File: config.mk
export PLATFORM = ihp-sg13g2
export DESIGN_NAME = h14rx_period_tracker
export DESIGN_NICKNAME = d
export VERILOG_FILES = /design/src/rtl/h14rx_period_tracker.sv
export SDC_FILE = /design/constraint.sdc
export NUM_CORES = 1
export LEC_CHECK = 0
export ABC_AREA = 1
export BUFFER_PORTS_ARGS = -buffer_cell sg13g2_buf_2
export CAP_MARGIN = 25
export CORE_MARGIN = 25
export CORE_UTILIZATION = 35
export CTS_CLUSTER_SIZE = 7
export DETAILED_ROUTE_END_ITERATION = 7
export HOLD_SLACK_MARGIN = 0.08
export PLACE_DENSITY = 0.53
export SETUP_SLACK_MARGIN = 0.4
export SKIP_CTS_REPAIR_TIMING = 1
export SLEW_MARGIN = 20
export SYNTH_ARGS = -nofsm -noshare
export SYNTH_HDL_FRONTEND = slang
export SYNTH_SLANG_ARGS = --single-unit
File: constraint.sdc
create_clock -name clk -period 2.05 [get_ports clk]
set_clock_uncertainty 0.15 [all_clocks]
set_input_delay 0.205 -clock clk [delete_from_list [all_inputs] [get_ports clk]]
set_output_delay 0.205 -clock clk [all_outputs]
set_load 0.01 [all_outputs]
File: src/rtl/h14rx_period_tracker.sv
// HDMI 1.4 TMDS receive period tracker: classifies each deskewed character
// (control, preamble, guard, video, island) and flags guard/island framing errors.
module h14rx_period_tracker #(
    parameter int PreambleMin = 8,
    parameter int MaxPackets  = 18
) (
    input  logic       clk,
    input  logic       rst_n,
    input  logic [9:0] sym0,
    input  logic [9:0] sym1,
    input  logic [9:0] sym2,
    output logic [2:0] period,
    output logic [1:0] sync,
    output logic [3:0] ctl,
    output logic [4:0] pkt_idx,
    output logic [4:0] char_idx,
    output logic [9:0] sym_out0,
    output logic [9:0] sym_out1,
    output logic [9:0] sym_out2,
    output logic       err_guard,
    output logic       err_island
);
    localparam logic [9:0] G1 = 10'b0100110011;
    localparam logic [9:0] G0 = 10'b1011001100;

    typedef enum logic [2:0] {
        CTRL   = 3'd0,
        PRE_V  = 3'd1,
        PRE_D  = 3'd2,
        VGUARD = 3'd3,
        VIDEO  = 3'd4,
        DLEAD  = 3'd5,
        ISLAND = 3'd6,
        DTRAIL = 3'd7
    } state_t;

    function automatic logic is_tok(input logic [9:0] s);
        return (s == 10'b1101010100) || (s == 10'b0010101011) ||
               (s == 10'b0101010100) || (s == 10'b1010101011);
    endfunction

    function automatic logic [1:0] tok_dec(input logic [9:0] s);
        case (s)
            10'b0010101011: return 2'b01;
            10'b0101010100: return 2'b10;
            10'b1010101011: return 2'b11;
            default:        return 2'b00;
        endcase
    endfunction

    state_t     state_q, state_d;
    logic [3:0] run_q, run_d;
    logic       gcnt_q, gcnt_d;
    logic [4:0] pkt_q, pkt_d, chr_q, chr_d;
    logic [1:0] sync_q, sync_d;
    logic [3:0] ctl_q, ctl_d;
    logic       eg_q, eg_d, ei_q, ei_d;
    logic [9:0] so0_q, so1_q, so2_q;

    logic       all_tok, pre_v, pre_d, vguard, dguard, armed, boundary;
    logic [3:0] run_inc;
    logic [4:0] pkt_inc, chr_inc;

    assign all_tok  = is_tok(sym0) && is_tok(sym1) && is_tok(sym2);
    assign pre_v    = all_tok && tok_dec(sym1) == 2'b01 && tok_dec(sym2) == 2'b00;
    assign pre_d    = all_tok && tok_dec(sym1) == 2'b01 && tok_dec(sym2) == 2'b01;
    assign vguard   = sym0 == G0 && sym1 == G1 && sym2 == G0;
    assign dguard   = sym1 == G1 && sym2 == G1;
    assign armed    = run_q >= 4'(PreambleMin);
    assign run_inc  = (run_q == 4'hF) ? run_q : run_q + 4'd1;
    assign boundary = chr_q == 5'd31;
    assign chr_inc  = chr_q + 5'd1;
    assign pkt_inc  = pkt_q + 5'd1;

    // Control-family rules, shared by the control states and the character after a trailing guard pair.
    state_t     cf_state;
    logic [3:0] cf_run;
    logic       cf_err;

    always_comb begin
        cf_state = CTRL;
        cf_run   = '0;
        cf_err   = 1'b0;
        if (sym1 == G1) begin
            if (vguard && state_q == PRE_V && armed)      cf_state = VGUARD;
            else if (dguard && state_q == PRE_D && armed) cf_state = DLEAD;
            else                                          cf_err   = 1'b1;
        end else if (pre_v) begin
            cf_state = PRE_V;
            cf_run   = (state_q == PRE_V) ? run_inc : 4'd1;
        end else if (pre_d) begin
            cf_state = PRE_D;
            cf_run   = (state_q == PRE_D) ? run_inc : 4'd1;
        end
    end

    always_ff @(posedge clk) begin
        if (!rst_n) begin
            state_q <= CTRL;
            run_q   <= '0;
            gcnt_q  <= 1'b0;
            pkt_q   <= '0;
            chr_q   <= '0;
            sync_q  <= '0;
            ctl_q   <= '0;
            eg_q    <= 1'b0;
            ei_q    <= 1'b0;
            so0_q   <= '0;
            so1_q   <= '0;
            so2_q   <= '0;
        end else begin
            state_q <= state_d;
            run_q   <= run_d;
            gcnt_q  <= gcnt_d;
            pkt_q   <= pkt_d;
            chr_q   <= chr_d;
            sync_q  <= sync_d;
            ctl_q   <= ctl_d;
            eg_q    <= eg_d;
            ei_q    <= ei_d;
            so0_q   <= sym0;
            so1_q   <= sym1;
            so2_q   <= sym2;
        end
    end

    always_comb begin
        logic use_cf;
        use_cf  = 1'b0;
        state_d = state_q;
        run_d   = run_q;
        gcnt_d  = gcnt_q;
        pkt_d   = pkt_q;
        chr_d   = chr_q;
        sync_d  = sync_q;
        ctl_d   = ctl_q;
        eg_d    = 1'b0;
        ei_d    = 1'b0;
        case (state_q)
            CTRL, PRE_V, PRE_D: use_cf = 1'b1;
            VGUARD: begin
                if (gcnt_q) begin
                    state_d = VIDEO;
                    gcnt_d  = 1'b0;
                end else if (vguard) begin
                    gcnt_d = 1'b1;
                end else begin
                    eg_d    = 1'b1;
                    state_d = CTRL;
                end
            end
            DLEAD: begin
                if (gcnt_q) begin
                    state_d = ISLAND;
                    gcnt_d  = 1'b0;
                    pkt_d   = '0;
                    chr_d   = '0;
                end else if (dguard) begin
                    gcnt_d = 1'b1;
                end else begin
                    eg_d    = 1'b1;
                    state_d = CTRL;
                end
            end
            VIDEO: begin
                if (is_tok(sym0)) begin
                    state_d = CTRL;
                    run_d   = '0;
                    sync_d  = tok_dec(sym0);
                    if (is_tok(sym1)) ctl_d[1:0] = tok_dec(sym1);
                    if (is_tok(sym2)) ctl_d[3:2] = tok_dec(sym2);
                end
            end
            ISLAND: begin
                // A trailing guard is only legal where the next packet would start.
                if (boundary && dguard) begin
                    state_d = DTRAIL;
                    gcnt_d  = 1'b0;
                end else if (boundary && pkt_inc >= 5'(MaxPackets)) begin
                    ei_d    = 1'b1;
                    state_d = CTRL;
                end else if (is_tok(sym0) || (!boundary && (sym1 == G1 || sym2 == G1))) begin
                    ei_d    = 1'b1;
                    state_d = CTRL;
                end else begin
                    chr_d = chr_inc;
                    pkt_d = boundary ? pkt_inc : pkt_q;
                end
            end
            DTRAIL: begin
                if (gcnt_q) begin
                    use_cf = 1'b1;
                end else if (dguard) begin
                    gcnt_d = 1'b1;
                end else begin
                    ei_d    = 1'b1;
                    state_d = CTRL;
                end
            end
            default: state_d = CTRL;
        endcase

        if (use_cf) begin
            state_d = cf_state;
            run_d   = cf_run;
            eg_d    = cf_err;
            gcnt_d  = 1'b0;
            if (all_tok) begin
                sync_d = tok_dec(sym0);
                ctl_d  = {tok_dec(sym2), tok_dec(sym1)};
            end
        end

        if (state_d == CTRL) run_d = '0;
        if (state_d != ISLAND && state_d != DTRAIL) begin
            pkt_d = '0;
            chr_d = '0;
        end
    end

    always_comb begin
        period     = state_q;
        sync       = sync_q;
        ctl        = ctl_q;
        pkt_idx    = pkt_q;
        char_idx   = chr_q;
        sym_out0   = so0_q;
        sym_out1   = so1_q;
        sym_out2   = so2_q;
        err_guard  = eg_q;
        err_island = ei_q;
    end
endmodule

# Word-level counts from Yosys, hierarchy flattened
# Index checks and enable logic that the tools add are counted.
# classes
n_addsub,3
magnitude_cmp,2
bitwise_logic,1
n_reduce_logical,43
mux,70
n_eq_ne,35
# op_table
op,count
"equality test 10 bit, second input constant",8
two-way mux 4 bit,13
"equality test 10 x 9 -> 1 bit, second input constant",5
two-way mux 5 bit,8
two-way mux 3 bit,13
"equality test 10 x 8 -> 1 bit, second input constant",3
one-hot mux 5 bit (2 select lines),2
two-way mux 1 bit,18
one-hot mux 2 bit (3 select lines),3
logical AND 1 bit,16
two-way mux 2 bit,8
one-hot mux 3 bit (5 select lines),1
"equality test 3 bit, second input constant",4
"!= test 2 bit, second input constant",6
logical OR 1 bit,11
"adder 5 x 1 -> 5 bit, second input constant",2
"equality test 3 x 2 -> 1 bit, second input constant",2
logical NOT 3 bit,2
"!= test 3 bit, second input constant",2
one-hot mux 1 bit (2 select lines),3
AND reduction 6 bit,1
nonzero test 2 bit,3
OR reduction 2 bit,3
"equality test 5 bit, second input constant",1
other kinds (14),16
# word_totals
output_inout_bits,51
word_cells,166
input_bits,32
ff_bits,56

# Depth between registers and ports, before layout
# Gate-level depths: netlist of the first run.
# depth
word_depth,15
ltp_mapped,15
ltp_nobuf,15

# Least setup slack after synthesis of the first run
# No wires, ideal clock.
# synth_timing
kind,reg-to-reg
start,register chr_q[0] (netlist: char_idx[0])
end,register chr_q[0] (netlist: char_idx[0])
period_less_slack_ns,1.482
stages_incl_launch_ff,13
arrival_ns,1.207
required_time_ns,1.776
setup_ns,0.124
slack_ns,0.568
path_buffers,0
path_cell_list,dfrbpq_1 > nand3_1 > nor2_2 > nand2_2 > inv_1 > nand3_1 > inv_1 > nor2_1 > nand2b_1 > nand3_1 > nor2_2 > nand2_2 > a21oi_1
# synth_between
elab_chain_cells,12
elab_cells_between_ends,24
classes_between,add/sub (1); eq/ne (6); mux (9); reduce/logical (8)
# synth_lines
element,line,rtl
start: declaration,54,"logic [4:0] pkt_q, pkt_d, chr_q, chr_d;"
start signal: assignment,116,chr_q <= chr_d;
equality test 5 bit,71,assign boundary = chr_q == 5'd31;
logical NOT 1 bit,182,end else if (is_tok(sym0) || (!boundary && (sym1 == G1 || sym2 == G1))) begin
logical AND 1 bit,182,
logical OR 1 bit,182,
two-way mux 3 bit,182,
two-way mux 3 bit,179,end else if (boundary && pkt_inc >= 5'(MaxPackets)) begin
two-way mux 3 bit,176,if (boundary && dguard) begin
one-hot mux 3 bit (5 select lines),139,case (state_q)
two-way mux 3 bit,203,if (use_cf) begin
!= test 3 bit,215,if (state_d != ISLAND && state_d != DTRAIL) begin
logical AND 1 bit,215,
OR reduction 2 bit (no line),--,
# Parallel ways exist; a longest one is shown, timed or not. The select of a mux whose other input is x is not followed.
# A chain may end at the register's enable or synchronous reset.

# Worst setup path in the final report of the first run
# layout_timing
start,register chr_q[0] (netlist: char_idx[0])
end,register chr_q[2] (netlist: char_idx[2])
# Same word-level chain as after synthesis.

==> results.tsv, run 1 <==
metric	value	unit
Crit Reg-Reg Endpoint	char_idx[2]$_SDFFE_PP0P_	
max-fanout violation count	0	
area share of the largest cell type after synthesis	0.479	
Mapped Cells	423	
Final setup viols	0	
most frequent cells in the layout	92 x nand2_1, 83 x buf_2, 71 x inv_1	
Synth area leaders	dfrbpq_1 48%, nand2_1 12%, inv_1 7.0%, nor2_1 5.3%, a21oi_1 4.6%	
Post-DP HPWL	10300	um
largest net degree at the start of global routing	9	
Seq/Total Area, Yosys	0.479	
worst path bufs/invs	15	
critical path type	reg -> reg	
Setup crit end kind	flop	
WP data arrival	1.84	ns
LEAKAGE	525	nW
FP Rows	33	
clock group share of total power	0.195	
final layout net count	685	
CTS tree	built	
Critical Path Source Type	flop	
Final ANT Viol Nets	0	
Crit path top cell by count	buf_1	
Sum Neg Setup Slack	0	ns
initial core utilization	0.361	
Worst-path clk slew	0.05	ns
Boundary Pins	83	
slowest CP cell	dfrbpq_2	
clock root buffer	buf_4	
Comb pwr share	0.077	
Max-Cap Viols	0	
switching part of the total power	0.156	
clk sinks	56	
CP delay by family, top	buffers and inverters	
CTS buffer count	9	
YS warnings	1	
final hold violations	0	
Worst R2R Start	char_idx[0]$_SDFFE_PP0P_	
Worst-Skew Late Latency	0.24	ns
commonest non-fill, non-tap cell in the layout	nand2_1	
ratio of cells with drive above 1 in the final layout	0.220	
initial antenna violation count	0	
Post-Syn Area per Cell	13.5	sq um
Critical Path Start	char_idx[0]$_SDFFE_PP0P_	
RSZ-0062 raised after global routing	yes	
Worst IR Drop VDD	5980	uV
fin crit share	0.916	
Slew Limit Fails	0	
Fmax	532	MHz
die width	178	um
reg2reg setup slack	0.17	ns
vias in the first global route	3002	
Critical Path Stages	20	
Main synth FF type	dfrbpq_1	
total chip power	0.00206	W
DRC violations left	0	
Wirelength per Cell	21.1	um
final WL	13700	um
Critical Path RT	2.01	ns
Netlist cell types	32	
Worst Tran Pin Value	0.226	ns
CP cell instances	nand3_1 -> buf_1 -> buf_1 -> buf_1 -> buf_1 -> buf_1 -> buf_1 -> buf_1 -> buf_1 -> buf_1 -> buf_1 -> buf_1 -> buf_1 -> buf_1 -> buf_1 -> buf_1 -> nand3b_1 -> nor2_1 -> a21oi_1 -> a21oi_1	
P&R area growth vs syn	39.1	%
die area	31600	sq um
GRT overflow	0	
FF-to-FF path depth	20	
Final GP Congestion	0.548	
ant diodes	0	
total track usage	0.0536	
area of the core	15900	sq um
I/O Buffers	82	
first-pass GRT wire length	19100	um
drt pass-1 iters	4	
worst hold path type	in -> reg	
Syn Std Cell Area	5720	sq um
register bit total from synthesis	56	
pwr/cell area	259	nW/um^2
Util after Layout	0.502	
switching power	0.000321	W
dpl cells	566	
cell-internal power	0.00174	W
number of tapcells	0	
crit-path max FO	4	
crit path to	char_idx[2]$_SDFFE_PP0P_	
Seq pwr share	0.728	
Via density	4.94	
H-tree depth	3	
Finished Layout Cells	651	
1st-iter DRT viols	103	
Clock Path Buffers	2	
Vias	3216	
die height	178	um
status	completed	
Yosys top cell by area	dfrbpq_1	
Slowest Stage Delay on Critical Path	0.21	ns
clock period minus worst slack	1.88	ns
Slew HR	0.910	
## power by group through the flow
stage | sequential (W) | clock [W] | combinational (W)
floorplan | 0.00153 | 0 | 0.0000493
global placement | 0.00152 | 0 | 0.000123
detailed placement | 0.00152 | 0 | 0.000123
CTS | 0.00150 | 0.000425 | 0.000124
global route | 0.00150 | 0.000464 | 0.000178
finish | 0.00150 | 0.000402 | 0.000159
## per-layer routing
metal / up-vias / GRT usage / routed length [um]
Metal1: 1761 / - / -
Metal2: 1408 / 0.126 / 7320
Metal3: 47 / 0.0909 / 6170
Metal4: 0 / 0.00115 / 250
Metal5: - / 0 / 0
## worst reg2reg max path, stage by stage (launching register included)
cell and delay [ns]:
dfrbpq_2 0.21, nand3_1 0.05, buf_1 0.09, buf_1 0.08, buf_1 0.07, buf_1 0.06
buf_1 0.06, buf_1 0.08, buf_1 0.07, buf_1 0.06, buf_1 0.06, buf_1 0.06
buf_1 0.06, buf_1 0.06, buf_1 0.07, buf_1 0.07, buf_1 0.07, nand3b_1 0.10
nor2_1 0.09, a21oi_1 0.05, a21oi_1 0.08
## per-stage QoR
stage | setup WS [ns] | hold slack, ns | area, sq um
2_1_floorplan | 0.568 | 0.134 | 6120
3_3_place_gp | 0.100 | 0.158 | 6900
3_5_place_dp | 0.0374 | 0.162 | 6900
4_1_cts | 0.175 | -0.0528 | 7030
5_1_grt | 0.0967 | 0.100 | 7960
6_report | 0.172 | 0.0997 | 7960
## cell type report
class | instances | area, sq um
fillers | 984 | 7910
flip-flops and latches | 56 | 2760
multi-input cells | 281 | 2520
repair buffers | 169 | 1690
inverters | 80 | 459
tie cells | 56 | 406
clock buffers | 9 | 131
## kinds of logic after synthesis
group | count (synthesis) | synth area share
AOI/OAI and AO/OA | 50 | 0.0840
xor gates and xnor gates | 5 | 0.0127
buffers and inverters | 85 | 0.0872
DFF | 56 | 0.479
other | 1 | 0.00127
and+or+nand+nor | 226 | 0.336
## cell usage after synthesis (2+ instances only)
library cell and count:
a21o_1 2, a21oi_1 29, a22oi_1 5, and2_1 3, and3_1 2, buf_1 3, dfrbpq_1 56, inv_1 74
inv_2 4, inv_4 2, nand2_1 94, nand2_2 7, nand2b_1 7, nand3_1 19, nand3b_1 7, nand4_1 3
nor2_1 42, nor2_2 7, nor2b_1 9, nor2b_2 3, nor3_1 17, nor3_2 4, o21ai_1 12, xnor2_1 4
## worst min path at each step
stage	startpoint	to	slack [ns]	cells past startpoint
2_1_floorplan	sym0[0]	sym_out0[0]$_SDFF_PN0_	0.13	2
3_3_place_gp	ctl[2]$_SDFF_PN0_	ctl[2]$_SDFF_PN0_	0.16	2
3_5_place_dp	ctl[3]$_SDFF_PN0_	ctl[3]$_SDFF_PN0_	0.16	2
4_1_cts	sym0[6]	sym_out0[6]$_SDFF_PN0_	-0.05	3
5_1_grt	sym2[8]	ctl[2]$_SDFF_PN0_	0.10	4
6_report	sym2[8]	ctl[2]$_SDFF_PN0_	0.1	4
## state kept, by name, summed over array words and instances, names as in the netlist
| signal | cells |
|---|---|
| period | 3 |
| sym_out0 | 10 |
| ctl | 4 |
| sym_out2 | 10 |
| sync | 2 |
| char_idx | 5 |
| pkt_idx | 5 |
| err_island | 1 |
| run_q | 4 |
| sym_out1 | 10 |
| gcnt_q | 1 |
| err_guard | 1 |
Power figures use the tool's default switching activity.
==> inputs of run 2 (changes only) <==
- SETUP_SLACK_MARGIN: 0.4 -> 0.1
==> run 2 against run 1 <==
Against the previous run: flip-flop and latch count did not move; final area fell by 3.2%; sequential share of layout area rose by 0.96 points; final cell count fell by 4.0%; clock power barely moved; utilization fell by 1.6 points; register-to-register slack got worse by 0.05 ns; first-iteration DRC count fell by 2.9%; largest power group unchanged.
==> results.tsv, run 2 (synthesis results as in run 1) <==
metric	value	unit	change
Final setup viols	0		unchanged
die area	31600	sq um	unchanged
worst hold slack	0.104	ns	+0.00449 ns
pwr/cell area	268	nW/um^2	+3.2%
initial core utilization	0.361		unchanged
Clock Path Buffers	2		unchanged
Layout fillers	995		+1.1%
Slew Limit Fails	0		unchanged
first-pass GRT wire length	19100	um	unchanged
largest net degree at the start of global routing	9		unchanged
critical path type	reg -> reg		
number of tapcells	0		unchanged
Worst R2R Start	char_idx[0]$_SDFFE_PP0P_		
final WL	13300	um	-3.0%
initial antenna violation count	0		unchanged
WP data arrival	1.89	ns	+0.05 ns
vias in the first global route	3002		unchanged
area of the core	15900	sq um	unchanged
most frequent cells in the layout	94 x nand2_1, 82 x buf_2, 73 x inv_1		
Worst-path clk slew	0.05	ns	about the same
wl on Metal2	7060	um	-3.5%
DRC violations left	0		unchanged
Critical Path Start	char_idx[0]$_SDFFE_PP0P_		
Final ANT Viol Nets	0		unchanged
ant diodes	0		unchanged
clock period minus worst slack	1.93	ns	+0.0478 ns
WL Metal3	6010	um	-2.6%
Critical Path RT	2.01	ns	about the same
worst hold path type	in -> reg		
final layout net count	659		-3.8%
max-fanout violation count	0		unchanged
GRT overflow	0		unchanged
CTS buffer count	9		unchanged
Boundary Pins	83		unchanged
dpl cells	566		unchanged
die height	178	um	unchanged
Wirelength per Cell	21.3	um	+1.1%
Slew HR	0.911		+0.000966
Metal4 WL post-DR	260	um	+4.0%
total track usage	0.0536		unchanged
status	completed		
fin crit share	0.940		+0.0233
1st-iter DRT viols	100		-2.9%
P&R area growth vs syn	34.6	%	
Setup crit end kind	flop		
Worst-Skew Late Latency	0.24	ns	about the same
CTS tree	built		
Post-DP HPWL	10300	um	unchanged
I/O Buffers	82		unchanged
Vias	3092		-3.9%
clock root buffer	buf_4		
Top Layer Used	Metal4		
LEAKAGE	537	nW	+2.2%
Critical Path Source Type	flop		
Final GP Congestion	0.548		unchanged
Via density	4.95		+0.14%
Worst Tran Pin Value	0.224	ns	-0.00242 ns
die width	178	um	unchanged
clk sinks	56		unchanged
crit-path max FO	6		+2
drt pass-1 iters	4		unchanged
FP Rows	33		unchanged
Max-Cap Viols	0		unchanged
final hold violations	0		unchanged
commonest non-fill, non-tap cell in the layout	nand2_1		
Worst IR Drop VDD	5980	uV	about the same
H-tree depth	3		unchanged
Fmax	519	MHz	-2.5%
Finished Layout Cells	625		-4.0%
Hold Path Origin	sym2[8]		
ratio of cells with drive above 1 in the final layout	0.198		-0.0213
-- run 2: cell count changes in the layout (fill, tap and decap cells not counted) --
cell      delta
buf_1       -22
buf_2        -1
buf_4        -3
dfrbpq_1     +8
dfrbpq_2     -8
inv_1        +2
inv_2        -2
nand2_1      +2
nand2_2      -2
nor2_1       +1
nor2_2       -1
nor3_1       +2
nor3_2       -2
-- run 2: power breakdown --
group	internal, W	switching, W
registers	0.00150	0.00000419
clock network	0.000163	0.000237
logic	0.0000806	0.0000783
-- run 2: area by class of cell --
cell class | count | area [sq um] | share of cell area
Clock buffer | 9 | 131 | 0.0170
Inverter | 80 | 455 | 0.0591
Multi-Input combinational cell | 281 | 2490 | 0.324
Sequential cell | 56 | 2740 | 0.356
Tie cell | 56 | 406 | 0.0527
Timing Repair Buffer | 143 | 1480 | 0.192
-- run 2: per-layer routing --
layer   GRT usage  vias up
Metal2      0.126     1340
Metal3     0.0909       40
Metal1          -     1712
Metal5          0        -
Metal4    0.00115        0
-- run 2: final timing paths --
kind                                   end  slack [ns]  cells after the start
hold / removal           ctl[2]$_SDFF_PN0_        0.10                      4
setup reg to reg  char_idx[2]$_SDFFE_PP0P_        0.12                     20
setup / recovery  char_idx[2]$_SDFFE_PP0P_        0.12                     20
hold reg to reg          ctl[0]$_SDFF_PN0_        0.17                      2
-- run 2: worst max-delay path, stage by stage (launching register included) --
cell,delay [ns]
dfrbpq_1,0.24
nand3_1,0.07
buf_1,0.08
buf_1,0.07
buf_1,0.07
buf_1,0.06
buf_1,0.07
buf_1,0.07
buf_1,0.06
buf_1,0.07
buf_1,0.07
buf_1,0.07
buf_1,0.06
buf_1,0.06
buf_1,0.07
buf_1,0.07
buf_1,0.07
nand3b_1,0.09
nor2_1,0.09
a21oi_1,0.05
a21oi_1,0.08
-- run 2: metrics by stage --
| stage | setup slack [ns] | power [W] | util | TNS (ns) | cell area (sq um) |
|---|---|---|---|---|---|
| 6_report | 0.124 | 0.00206 | 0.486 | 0 | 7710 |
| 5_1_grt | -0.00391 | 0.00214 | 0.486 | -0.00391 | 7710 |
| 4_1_cts | 0.175 | 0.00205 | 0.443 | 0 | 7030 |
| 3_5_place_dp | 0.0374 | 0.00165 | 0.435 | 0 | 6900 |
| 3_3_place_gp | 0.100 | 0.00165 | 0.435 | 0 | 6900 |
| 2_1_floorplan | 0.568 | 0.00158 | - | 0 | 6120 |
==> inputs of run 3 (changes only) <==
- ABC_AREA: 1 -> default
- CTS_BUF_LIST: default -> sg13g2_buf_8
- CTS_CLUSTER_SIZE: 7 -> 5
- PLACE_DENSITY: 0.53 -> 0.54
==> run 3 against run 2 <==
Against the previous run: hold slack lost 0.018 ns; first-iteration DRC count grew 78%; combinational power fell by 9%; register-to-register slack better by 0.14 ns; sequential power is essentially flat; count of clock-buffer cells in the layout is the same; maximum frequency rose by 8.0%; critical path depth is 10 lower; final cell count down 15%; worst setup slack better by 0.14 ns; synthesized cell count decreased by 20%; power increased by 8.7%; critical path type unchanged.
==> results.tsv, run 3 <==
metric	value	unit	change
clk sinks	56		unchanged
Critical Path Source Type	flop		
worst hold path type	in -> reg		
Max-Cap Viols	0		unchanged
total chip power	0.00224	W	+8.7%
P&R area growth vs syn	36.3	%	
Final setup viols	0		unchanged
YS warnings	1		unchanged
area of the core	15000	sq um	-5.6%
most common cell in the netlist	dfrbpq_1		
Layout fillers	920		-7.5%
1st-iter DRT viols	178		+78%
first-pass GRT wire length	19900	um	+4.4%
total track usage	0.0572		+0.00362
Fmax	561	MHz	+8.0%
Multi-input gate area	2470	sq um	-1.0%
register bit total from synthesis	56		unchanged
FP Rows	32		-3.0%
Wirelength per Cell	24.7	um	+16%
Worst-Skew Late Latency	0.18	ns	-0.06 ns
Via density	5.40		+9.1%
Netlist cell types	33		+3.1%
ratio of cells with drive above 1 in the final layout	0.212		+0.0132
FF-to-FF path depth	10		-50%
fin crit share	0.870		-0.0693
RSZ-0062 raised after global routing	yes		
switching power	0.000336	W	+5.1%
Clock Path Buffers	2		unchanged
Final GP Congestion	0.587		+7.1%
DP Worst Slack	0.0604	ns	+0.0230 ns
CTS buffer count	9		unchanged
Setup crit end kind	flop		
clock group share of total power	0.261		+0.067
Sum Neg Setup Slack	0	ns	unchanged
Post-Syn Area per Cell	16.0	sq um	+18%
Syn Std Cell Area	5430	sq um	-5.2%
Metal3 Resource Use GR	0.0952		+0.00429
Metal4 Resource Use GR	0		-0.00115
gr busiest metal	Metal2		
initial core utilization	0.362		+0.00138
final hold violations	0		unchanged
Yosys top cell by area	dfrbpq_1		
ant diodes	0		unchanged
die area	30500	sq um	-3.8%
pwr/cell area	303	nW/um^2	+13%
final layout net count	568		-14%
Metal2 usage in global routing	0.138		+0.0120
clock period minus worst slack	1.78	ns	-0.142 ns
Synth area leaders	dfrbpq_1 51%, nor2_1 6.0%, and2_1 5.4%, a21oi_1 3.8%, o21ai_1 3.7%		
CTS tree	built		
dpl cells	491		-13%
Comb pwr share	0.065		-0.012
Hold Path Depth	3		-1
Worst IR Drop VDD	5150	uV	-14%
top cells by count, synth	56 x dfrbpq_1, 45 x nor2_1, 32 x and2_1		
final WL	13200	um	-0.90%
Seq/Total Area, Yosys	0.506		+0.0265
Slew HR	0.893		-0.0181
Mapped Cells	340		-20%
drt pass-1 iters	5		+1
Finished Layout Cells	534		-15%
commonest non-fill, non-tap cell in the layout	buf_2		
switching part of the total power	0.150		-0.00519
Seq pwr share	0.674		-0.055
Post-DP HPWL	10500	um	+2.0%
die width	175	um	-1.9%
status	completed		
LEAKAGE	505	nW	-5.9%
clock root buffer	buf_8		
Final ANT Viol Nets	0		unchanged
DRC violations left	0		unchanged
Critical Path RT	1.95	ns	-0.06 ns
area share of the largest cell type after synthesis	0.506		+0.0265
Setup WS post-layout	0.266	ns	+0.142 ns
GRT overflow	0		unchanged
Worst-path clk slew	0.03	ns	-0.02 ns
Slew Limit Fails	0		unchanged
Main synth FF type	dfrbpq_1		
vias in the first global route	2931		-2.4%
H-tree depth	3		unchanged
number of tapcells	0		unchanged
most frequent cells in the layout	85 x buf_2, 56 x tiehi, 55 x dfrbpq_1		
WP data arrival	1.69	ns	-0.20 ns
largest net degree at the start of global routing	9		unchanged
Boundary Pins	83		unchanged
Worst Tran Pin Value	0.269	ns	+0.0454 ns
critical path type	reg -> reg		
initial antenna violation count	0		unchanged
die height	175	um	-1.9%
crit-path max FO	6		unchanged
cell-internal power	0.00191	W	+9.4%
Storage cell area	2750	sq um	about the same
max-fanout violation count	0		unchanged
I/O Buffers	82		unchanged
worst hold slack	0.0860	ns	-0.0182 ns
Vias	2881		-6.8%
-- run 3: changes by cell type after synthesis, sizes merged, moves of 5 or more --
cell    previous run  this run
a21oi             30        23
a221oi             1         7
and2               3        32
buf                5        13
inv               80        19
nand2            101        18
nand3             19        11
nand3b             7         2
nand4              3        12
nor2b             12         4
nor4               2        15
o21ai             12        22
-- run 3: kinds of logic after synthesis --
kind of cell,Yosys count,share of synthesized area
AND/OR/NAND/NOR,185,0.327
other,1,0.00134
multiplexers,1,0.00334
flip-flops,56,0.506
XOR/XNOR,1,0.00268
buffers and inverters,32,0.0401
AO/OA/AOI/OAI,64,0.120
-- run 3: layout make-up --
type	instances	area share
clock buffers	9	0.0287
repair buffers	143	0.197
tie cells	56	0.0550
flip-flops and latches	56	0.371
multi-input cells	251	0.334
inverters	19	0.0145
-- run 3: power by group through the flow --
| stage | Combinational (W) | Sequential, W | Clock [W] |
|---|---|---|---|
| after floorplan | 0.0000400 | 0.00153 | 0 |
| after global placement | 0.000111 | 0.00152 | 0 |
| after detailed placement | 0.000112 | 0.00152 | 0 |
| after CTS | 0.000113 | 0.00151 | 0.000608 |
| after global routing | 0.000162 | 0.00151 | 0.000651 |
| final | 0.000145 | 0.00151 | 0.000586 |
-- run 3: per-stage QoR --
stage / cell area [sq um] / utilization
2_1_floorplan: 5820 / -
3_3_place_gp: 6650 / 0.444
3_5_place_dp: 6650 / 0.444
4_1_cts: 6860 / 0.458
5_1_grt: 7390 / 0.494
6_report: 7390 / 0.494
-- run 3: worst max-delay path, stage by stage (launching register included) --
cell and delay (ns):
dfrbpq_1 0.23, and3_2 0.20, and3_2 0.20, a221oi_1 0.07
o21ai_1 0.12, buf_2 0.12, and4_1 0.17, nor3_1 0.06
o21ai_1 0.11, buf_1 0.16, a21oi_1 0.07
-- run 3: worst paths after layout --
kind	start	endpoint	slack, ns
min reg2reg	sync[0]$_SDFF_PN0_	sync[0]$_SDFF_PN0_	0.15
min	rst_n	gcnt_q$_SDFFE_PP0P_	0.09
max	char_idx[1]$_SDFFE_PP0P_	pkt_idx[0]$_SDFFE_PP0P_	0.27
max reg2reg	char_idx[1]$_SDFFE_PP0P_	pkt_idx[0]$_SDFFE_PP0P_	0.27
-- run 3: routing by layer --
metal | vias to the layer above | wire length (um)
Metal5 | - | 0
Metal4 | 0 | 130
Metal3 | 30 | 6070
Metal2 | 1276 | 7010
Metal1 | 1575 | -
